[config.mk]
export PLATFORM = ihp-sg13g2
export DESIGN_NAME = mips_control_muldiv_sequencer
export DESIGN_NICKNAME = d
export VERILOG_FILES = /design/src/rtl/mips_control_muldiv_sequencer.sv
export SDC_FILE = /design/constraint.sdc
export NUM_CORES = 1
export LEC_CHECK = 0
export ABC_CLOCK_PERIOD_IN_PS = 2990
export BUFFER_PORTS_ARGS = -buffer_cell sg13g2_buf_2
export CAP_MARGIN = 20
export CORE_MARGIN = 20
export CORE_UTILIZATION = 50
export DETAILED_ROUTE_END_ITERATION = 12
export PLACE_DENSITY_LB_ADDON = 0.2
export REMOVE_ABC_BUFFERS = 1
export SLEW_MARGIN = 0
export SYNTH_ARGS = -nofsm -noshare
export SYNTH_HDL_FRONTEND = slang
export SYNTH_SLANG_ARGS = --single-unit
[constraint.sdc]
create_clock -name clock -period 2.99 [get_ports clock]
set_input_delay 0.1495 -clock clock [delete_from_list [all_inputs] [get_ports clock]]
set_output_delay 0.1495 -clock clock [all_outputs]
set_load 0.03 [all_outputs]
[src/rtl/mips_control_muldiv_sequencer.sv]
// Iterative HI/LO multiply/divide sequencer: radix-2 shift-add multiply, restoring divide.
// Optional feature macro: MIPS_CONTROL_MULDIV_EARLY_OUT_EN (multiply exits once remaining multiplier bits are zero).
module mips_control_muldiv_sequencer #(
    parameter int DATA_WIDTH = 32
) (
    input  logic                  clock,
    input  logic                  resetN,
    input  logic                  start,
    input  logic [1:0]            op,
    input  logic [DATA_WIDTH-1:0] dataA,
    input  logic [DATA_WIDTH-1:0] dataB,
    input  logic                  flush,
    input  logic                  writeHi,
    input  logic                  writeLo,
    input  logic [DATA_WIDTH-1:0] writeData,
    input  logic                  readHi,
    input  logic                  readLo,
    output logic [DATA_WIDTH-1:0] hi,
    output logic [DATA_WIDTH-1:0] lo,
    output logic                  busy,
    output logic                  done,
    output logic                  stall
);

    localparam int DW = DATA_WIDTH;
    localparam int CW = $clog2(DW);

    typedef enum logic [1:0] {S_IDLE, S_MUL, S_DIV, S_FIXUP} state_t;

    state_t          state, state_next;
    logic [CW-1:0]   count;
    logic [2*DW-1:0] acc;      // product, or remainder:quotient
    logic [DW-1:0]   opb;      // shifting multiplier, or fixed divisor
`ifdef MIPS_CONTROL_MULDIV_EARLY_OUT_EN
    logic [2*DW-1:0] mcand;
`else
    logic [DW-1:0]   mcand;
`endif
    logic            is_div, neg_res, neg_rem, div_zero;

    logic            load, iter_last, finish;
    logic            signed_op, neg_a, neg_b;
    logic [DW-1:0]   abs_a, abs_b;
    logic [2*DW-1:0] mul_next, div_next, fix_src, prod_fix;
    logic [DW:0]     div_trial;
    logic [DW-1:0]   quot, rem, hi_fix, lo_fix;

    assign signed_op = ~op[0];
    assign neg_a     = signed_op & dataA[DW-1];
    assign neg_b     = signed_op & dataB[DW-1];
    assign abs_a     = neg_a ? -dataA : dataA;
    assign abs_b     = neg_b ? -dataB : dataB;

`ifdef MIPS_CONTROL_MULDIV_EARLY_OUT_EN
    // Left-shifting multiplicand keeps the partial product aligned when the loop exits early.
    assign mul_next = acc + (opb[0] ? mcand : '0);
    assign fix_src  = (state == S_MUL) ? mul_next : acc;
`else
    logic [DW:0] mul_sum;
    assign mul_sum  = {1'b0, acc[2*DW-1:DW]} + {1'b0, (opb[0] ? mcand : '0)};
    assign mul_next = {mul_sum, acc[DW-1:1]};
    assign fix_src  = acc;
`endif

    // Trial subtract uses the bit shifted out of the remainder, so divisors above 2^(DW-1) work.
    assign div_trial = acc[2*DW-1:DW-1] - {1'b0, opb};
    assign div_next  = div_trial[DW] ? {acc[2*DW-2:0], 1'b0}
                                     : {div_trial[DW-1:0], acc[DW-2:0], 1'b1};

    // Signed overflow (most negative / -1) needs no special case: -0x80..0 wraps to itself.
    // Divide by zero leaves remainder = |dataA|, so the remainder sign fixup restores dataA.
    assign prod_fix = neg_res ? -fix_src : fix_src;
    assign quot     = acc[DW-1:0];
    assign rem      = acc[2*DW-1:DW];
    assign lo_fix   = !is_div ? prod_fix[DW-1:0]
                    : div_zero ? '1
                    : (neg_res ? -quot : quot);
    assign hi_fix   = !is_div ? prod_fix[2*DW-1:DW] : (neg_rem ? -rem : rem);

    assign iter_last = (count == CW'(DW - 1));
    assign busy      = (state != S_IDLE);
    assign stall     = busy & (start | readHi | readLo | writeHi | writeLo);

    // NOTE: every always_comb output gets a default first so no path can infer a latch.
    always_comb begin
        state_next = state;
        load       = 1'b0;
        finish     = 1'b0;
        unique case (state)
            S_IDLE: begin
                if (start) begin
                    load       = 1'b1;
                    state_next = op[1] ? S_DIV : S_MUL;
                end
            end
            S_MUL: begin
`ifdef MIPS_CONTROL_MULDIV_EARLY_OUT_EN
                if (opb[DW-1:1] == '0) begin
                    finish     = 1'b1;
                    state_next = S_IDLE;
                end
`else
                if (iter_last) state_next = S_FIXUP;
`endif
            end
            S_DIV: begin
                if (iter_last) state_next = S_FIXUP;
            end
            S_FIXUP: begin
                finish     = 1'b1;
                state_next = S_IDLE;
            end
            default: state_next = S_IDLE;
        endcase
        if (flush) begin
            state_next = S_IDLE;
            load       = 1'b0;
            finish     = 1'b0;
        end
    end

    // NOTE: sequential state uses non-blocking assignments so all registers update together.
    always_ff @(posedge clock or negedge resetN) begin
        if (!resetN) begin
            state <= S_IDLE;
            count <= '0;
            done  <= 1'b0;
            hi    <= '0;
            lo    <= '0;
        end else begin
            state <= state_next;
            done  <= finish;
            if (load)
                count <= '0;
            else if (state == S_MUL || state == S_DIV)
                count <= count + 1'b1;
            if (finish) begin
                hi <= hi_fix;
                lo <= lo_fix;
            end else if (state == S_IDLE && !flush) begin
                if (writeHi) hi <= writeData;
                if (writeLo) lo <= writeData;
            end
        end
    end

    // NOTE: datapath registers carry no reset; they are always loaded before being read.
    always_ff @(posedge clock) begin
        if (load) begin
            acc      <= op[1] ? {{DW{1'b0}}, abs_a} : '0;
`ifdef MIPS_CONTROL_MULDIV_EARLY_OUT_EN
            mcand    <= {{DW{1'b0}}, abs_a};
`else
            mcand    <= abs_a;
`endif
            opb      <= abs_b;
            is_div   <= op[1];
            neg_res  <= neg_a ^ neg_b;
            neg_rem  <= neg_a;
            div_zero <= op[1] & (dataB == '0);
        end else if (state == S_MUL) begin
            acc <= mul_next;
            opb <= opb >> 1;
`ifdef MIPS_CONTROL_MULDIV_EARLY_OUT_EN
            mcand <= mcand << 1;
`endif
        end else if (state == S_DIV) begin
            acc <= div_next;
        end
    end

endmodule

==> flow_summary.json, run 1 <==
{
  "fin_skew_ps": 13.8,
  "slew_viol_final": 0,
  "overflow": 0,
  "max_stage_delay_ps": 240,
  "initial_utilization_pct": 50.8,
  "required_ps": 3180,
  "nWellTaps": 0,
  "switchingPower_uw": 4780,
  "ctsHtreeMaxLevel": 2,
  "wl_per_cell_um": 26.9,
  "p_per_area_nw_per_um2": 394,
  "io_buffers": 172,
  "worstHoldPathType": "in2reg",
  "nets": 2731,
  "rsz0062_at_grt": "yes",
  "synth.top_cell.area_share_pct": 33.2,
  "path_class": "reg2reg",
  "drv_fanout": 0,
  "ys_seq_area_share_pct": 33.2,
  "end_kind": "flop",
  "antenna_cells": 0,
  "chipWidth_um": 285,
  "synth.avg_cell_area_um2": 13.1,
  "cp_max_fo": 4,
  "core_um2": 59200,
  "drive_above_1_share_pct": 10.9,
  "syn_area_um2": 30100,
  "synth_flop_cell": "dfrbpq_1",
  "hold_viol": 0,
  "min_period_over_period_pct": 97.6,
  "seqPwrFrac_pct": 39.2,
  "grt_pass1_vias": 15700,
  "gp_congestion": 0.525,
  "path_cells": "or4_1, nor4_2, nand4_1, buf_2, nor4_2, nand4_1, nor4_2, nand2_2, nor3_2, nand3_1, or3_1, nor3_2, buf_8, nand2b_2, nand3b_1, buf_4, buf_1, o21ai_1, xnor2_1, o21ai_1",
  "clk_latency_ps": 320,
  "p_sw_share_pct": 35.5,
  "fmax_ghz": 0.343,
  "cp_top_family": "simple AND/OR/NAND/NOR gates",
  "period_minus_slack_ps": 2920,
  "use_metal2_pct": 26.9,
  "cts_tree": "done",
  "clkTransAtPathRegs_ps": 30,
  "metal3_usage_pct": 17.4,
  "path_buf_inv": 4,
  "grtUsageTotal_pct": 10.9,
  "p_comb_share_pct": 43.5,
  "synth_warnings": 1,
  "ys_ff_latch": 204,
  "grt-busiest-layer": "Metal2",
  "hold_slack_ps": 37.8,
  "cts_made_buffers": 31,
  "drc": 0,
  "start_kind": "flop",
  "drv_cap": 0,
  "p_leak_uw": 1.73,
  "grt_pass1_wl_um": 106000,
  "grt_util_metal4_pct": 0.346,
  "synthCells": 2297,
  "grt_max_degree": 9,
  "first_iter_violations": 1059,
  "relSlewSlack_pct": 78.0,
  "cts.sinks": 204,
  "synthTopCellsByArea": "dfrbpq_1 (33%), o21ai_1 (8.6%), xnor2_1 (8.2%), a21oi_1 (6.6%), buf_1 (6.6%)",
  "clock_power_share_pct": 17.3,
  "cts_buffer_depth": 3,
  "outcome": "completed",
  "synthMostInstantiatedCell": "o21ai_1",
  "drtPass1Iterations": 5,
  "antenna_found_initial": 1,
  "max-vdd-ir-drop_mv": 16.0,
  "core.rowCount": 64,
  "crit_slowest_cell": "or4_1",
  "nFillCells": 3357,
  "dieArea_um2": 81500,
  "dp_hpwl_um": 57400,
  "arrival_ps": 3110,
  "vias_per_cell": 6.24,
  "yosysTopAreaCell": "dfrbpq_1",
  "via_count": 16400,
  "p_total_uw": 13500,
  "io_pins": 173,
  "chipHeight_um": 285,
  "ant_nets": 0,
  "worstMarginPinSlew_ps": 551,
  "finalSetupViolCount": 0,
  "power.internal_uw": 8690,
  "syn2layout_area_growth_pct": 13.7,
  "synthTopCellsByCount": "o21ai_1 (286), buf_1 (273), a21oi_1 (219), nand2_1 (211), dfrbpq_1 (204)",
  "clockRootBuffer": "buf_8",
  "ys_types": 35,
  "drt_wl_total_um": 70500,
  "path_common_cell": "nor4_2"
}
[registers in the layout, summed over array words and instances, names as in the netlist, 2 cells and up]
| register | flops |
|---|---|
| acc | 64 |
| hi | 32 |
| lo | 32 |
| mcand | 32 |
| opb | 32 |
| count | 5 |
| state | 2 |
[per-stage QoR]
| step | worst slack [ps] | setup TNS (ps) | instances | area (um2) | utilization [%] |
|---|---|---|---|---|---|
| 2_1_floorplan | -1130 | -51610 | 2124 | 28700 | - |
| 3_3_place_gp | -311 | -781 | 2552 | 32300 | 54.5 |
| 3_5_place_dp | -384 | -1580 | 2552 | 32300 | 54.5 |
| 4_1_cts | 0.670 | 0 | 2598 | 33800 | 57.0 |
| 5_1_grt | -116 | -1380 | 2626 | 34200 | 57.8 |
| 6_report | 72.5 | 0 | 2626 | 34200 | 57.8 |
[per-layer routing]
layer	up-vias	routed length, um
Metal1	8420	-
Metal2	7405	35500
Metal4	2	3740
Metal3	563	31300
Metal5	-	31
[worst register-to-register path, stage by stage, from the launching register on]
cell	delay, ps
dfrbpq_1	170
or4_1	240
nor4_2	150
nand4_1	120
buf_2	110
nor4_2	150
nand4_1	220
nor4_2	180
nand2_2	110
nor3_2	110
nand3_1	120
or3_1	170
nor3_2	100
buf_8	110
nand2b_2	100
nand3b_1	110
buf_4	110
buf_1	70
o21ai_1	100
xnor2_1	180
o21ai_1	80
[final cells by class]
| class | instances | area, um2 | share of cell area [%] |
|---|---|---|---|
| tie | 132 | 958 | 2.80 |
| multi-input combinational | 1683 | 17300 | 50.7 |
| clock inverter | 1 | 10.9 | 0.0318 |
| sequential | 204 | 10000 | 29.2 |
| clock buffer | 33 | 1390 | 4.06 |
| timing repair buffer | 468 | 3950 | 11.5 |
| inverter | 105 | 573 | 1.68 |
[power by group through the flow]
stage | clock network, uW | logic (uW) | registers [uW]
2_1_floorplan | 0 | 3390 | 5590
3_3_place_gp | 0 | 5510 | 5270
3_5_place_dp | 0 | 5630 | 5300
4_1_cts | 2340 | 5670 | 5270
5_1_grt | 2440 | 6440 | 5360
6_report | 2330 | 5860 | 5280
[logic make-up (layout without fill, tap and decap cells)]
kind of cell,after synthesis,count (layout),share of synthesized area [%]
muxes,45,45,2.71
and+or+nand+nor,733,733,21.0
xor gates and xnor gates,234,234,11.3
AOI/OAI and AO/OA,671,671,22.1
other,1,132,0.0241
buffers and inverters,409,607,9.71
DFF,204,204,33.2
[layout by cell type, fill, tap and decap left out, types with 4 or more instances in the layout]
cell,n
dfrbpq_2,4
nor3_2,8
xnor2_1,171
a22oi_1,71
nor3_1,66
buf_2,192
nor2b_1,31
o21ai_1,286
a21o_1,46
nor2_2,4
and2_1,59
nand2_1,208
and3_1,8
buf_4,6
a21oi_2,13
nand2_2,4
mux2_1,45
xor2_1,63
a21oi_1,207
dfrbpq_1,200
buf_1,262
or3_1,8
buf_8,9
or2_1,25
nor4_2,9
or4_1,7
nand3_1,50
nor2_1,148
nand4_1,11
a221oi_1,48
nand2b_1,48
buf_16,30
inv_1,104
tiehi,132
nand3b_1,8
nor4_1,22
[timing repair]
item                                    4_1_cts  5_1_grt
gates resized for setup                       0       50
hold buffers                                  1        1
pin swaps                                    11       34
endpoints found under the hold margin         2        1
endpoints found under the setup margin       26       68
setup buffers                                11       28
[final timing paths]
path	start	to	slack, ps	cells past startpoint
worst max-delay path	acc[0]	hi[20]	70	20
worst min-delay path	writeData[30]	lo[30]	40	3
worst max register to register	acc[0]	hi[20]	70	20
worst min register to register	lo[18]	lo[18]	280	2
max in group asynchronous	resetN	count[2]	2180	4
min in group asynchronous	resetN	lo[28]	60	1
(Power assumes the default switching activity.)
==> run 2: changes to the inputs <==
PLACE_DENSITY = 0.78   (was default)
PLACE_DENSITY_LB_ADDON = default   (was 0.2)
==> run 2 against run 1 <==
Effect of this change:
- the run now ends with setup timing unresolved
- sequential power about the same
- register-to-register slack got worse by 160 ps
- combinational power increased by 3%
- count of clock-buffer cells in the layout unchanged
- core utilization increased by 0.41 points
- die area unchanged
- sequential share of layout area decreased by 0.21 points
- critical endpoint is now hi[28]
- clock skew decreased by 5.4 ps
- critical path type unchanged
- largest power group unchanged
==> flow_summary.json, run 2 (same netlist as run 1, synthesis figures left out) <==
{
  "outcome": "complete, but fails checks",
  "violations": "setup timing",
  "final_common_cell": "o21ai_1",
  "wl_metal3_um": 32000,
  "p_total_uw": 13700,
  "grtUsageTotal_pct": 11.1,
  "hold_slack_ps": 46.2,
  "grt_max_degree": 9,
  "grt_pass1_wl_um": 108000,
  "min_period_over_period_pct": 103,
  "reg2reg_to": "hi[28]",
  "drv_cap": 0,
  "clockRootBuffer": "buf_8",
  "initial_utilization_pct": 50.8,
  "relSlewSlack_pct": 73.9,
  "hold_end": "lo[30]",
  "overflow": 0,
  "utilization_pct": 58.2,
  "fmax_ghz": 0.325,
  "clk_latency_ps": 310,
  "worst_r2r_path_depth": 18,
  "slew_viol_final": 0,
  "largest_register_ffs": 64,
  "placed_cell_area_um2": 32200,
  "period_minus_slack_ps": 3070,
  "p_comb_share_pct": 44.3,
  "required_ps": 3160,
  "finalSetupViolCount": 4,
  "switchingPower_uw": 4880,
  "registers.top_by_ff_count": "acc",
  "first_iter_violations": 1163,
  "rsz0062_at_grt": "yes",
  "power.internal_uw": 8790,
  "wl_metal4_um": 4600,
  "cts_tree": "done",
  "start_kind": "flop",
  "fin_skew_ps": 8.42,
  "chipHeight_um": 285,
  "io_buffers": 172,
  "ant_nets": 0,
  "syn2layout_area_growth_pct": 14.5,
  "mostFrequentLayoutCells": "o21ai_1 (286), buf_1 (285), a21oi_1 (207), nand2_1 (207), dfrbpq_1 (201)",
  "drtPass1Iterations": 4,
  "drt_wl_total_um": 71900,
  "core.rowCount": 64,
  "dp_hpwl_um": 57800,
  "cts_buffer_depth": 3,
  "chipWidth_um": 285,
  "min_from": "writeData[30]",
  "drive_above_1_share_pct": 11.3,
  "seqPwrFrac_pct": 38.8,
  "vias_per_cell": 6.40,
  "dieArea_um2": 81500,
  "gp_congestion": 0.538,
  "end_kind": "flop",
  "cp_max_fo": 4,
  "wl_per_cell_um": 27.1,
  "grt_pass1_vias": 16100,
  "max-vdd-ir-drop_mv": 23.6,
  "path_class": "reg2reg",
  "p_leak_uw": 1.74,
  "setup_ws_ps": -82.9,
  "clkTransAtPathRegs_ps": 30,
  "reg2reg_from": "acc[2]",
  "p_sw_share_pct": 35.7,
  "hold_viol": 0,
  "arrival_ps": 3240,
  "worstHoldPathType": "in2reg",
  "tns_ps": -189,
  "wl_metal2_um": 35300,
  "hold_depth": 3,
  "core_um2": 59200,
  "nets": 2756,
  "final_cell_area_um2": 34500,
  "ctsHtreeMaxLevel": 2,
  "io_pins": 173,
  "rrSetupSlack_ps": -80,
  "worstMarginPinSlew_ps": 653,
  "drc": 0,
  "antenna_cells": 0,
  "clock_power_share_pct": 16.9,
  "antenna_found_initial": 0,
  "nWellTaps": 0,
  "cts_made_buffers": 31,
  "cts.sinks": 204,
  "drv_fanout": 0,
  "p_per_area_nw_per_um2": 397,
  "via_count": 17000
}
==> run 2: cell count changes in the layout (fill, tap and decap cells not counted), moves of 3 or more <==
| cell | before | now |
|---|---|---|
| buf_8 | 9 | 13 |
| buf_2 | 192 | 195 |
| nor2_2 | 4 | 13 |
| buf_1 | 262 | 285 |
| nor2_1 | 148 | 139 |
| buf_4 | 6 | 2 |
==> run 2: power by group through the flow <==
stage / clock network, uW / registers, uW / logic (uW)
final: 2310 / 5310 / 6050
after global routing: 2410 / 5380 / 6570
after CTS: 2320 / 5280 / 5550
after detailed placement: 0 / 5310 / 5490
after global placement: 0 / 5270 / 5310
after floorplan: 0 / 5590 / 3390
==> run 2: cell type report <==
cell class | count | area, um2
clock buffers | 33 | 1390
clock inverters | 1 | 10.9
fillers | 3213 | 24800
inverters | 105 | 573
multi-input cells | 1683 | 17400
flip-flops and latches | 204 | 10000
tie cells | 132 | 958
repair buffers | 493 | 4160
==> run 2: worst max path at each step <==
stage | start | endpoint | slack, ps | depth (start not counted)
after floorplan | opb[0] | acc[62] | -1130 | 17
after global placement | dataA[0] | acc[31] | -100 | 18
after detailed placement | dataA[1] | acc[31] | -230 | 18
after CTS | acc[0] | lo[23] | 9 | 31
after global routing | opb[1] | acc[50] | -190 | 27
final | acc[2] | hi[28] | -80 | 18
==> run 2: per-stage QoR <==
step / std cells / setup slack, ps
after floorplan: 2124 / -1130
after global placement: 2546 / -96.4
after detailed placement: 2546 / -233
after CTS: 2621 / 8.55
after global routing: 2651 / -192
final: 2651 / -82.9
==> run 2: metal layers <==
| layer | part of all wire (%) | up-vias | track usage [%] |
|---|---|---|---|
| Metal1 | - | 8474 | - |
| Metal2 | 49 | 7776 | 26.9 |
| Metal3 | 45 | 720 | 17.5 |
| Metal4 | 6.4 | 2 | 0.888 |
| Metal5 | 0.0097 | - | 0 |
==> run 2: what timing repair did <==
action,in CTS,in global routing
setup endpoints to repair,46,69
resized for setup,5,62
pin swaps,15,54
cloned,0,0
hold endpoints to repair,2,0
hold buffers,1,0
setup buffers,40,44
==> run 2: critical path, cell delays in order (launching register included) <==
cell,delay (ps)
dfrbpq_2,190
or4_1,240
nor4_2,170
nand4_1,220
nor4_2,190
nand4_1,210
nor4_2,150
buf_1,120
nand2_2,70
nor3_2,100
nand3_1,140
or3_1,180
nor3_2,140
nand2b_2,160
nand3b_1,180
nor3_2,150
a21oi_2,100
xnor2_1,120
o21ai_1,120
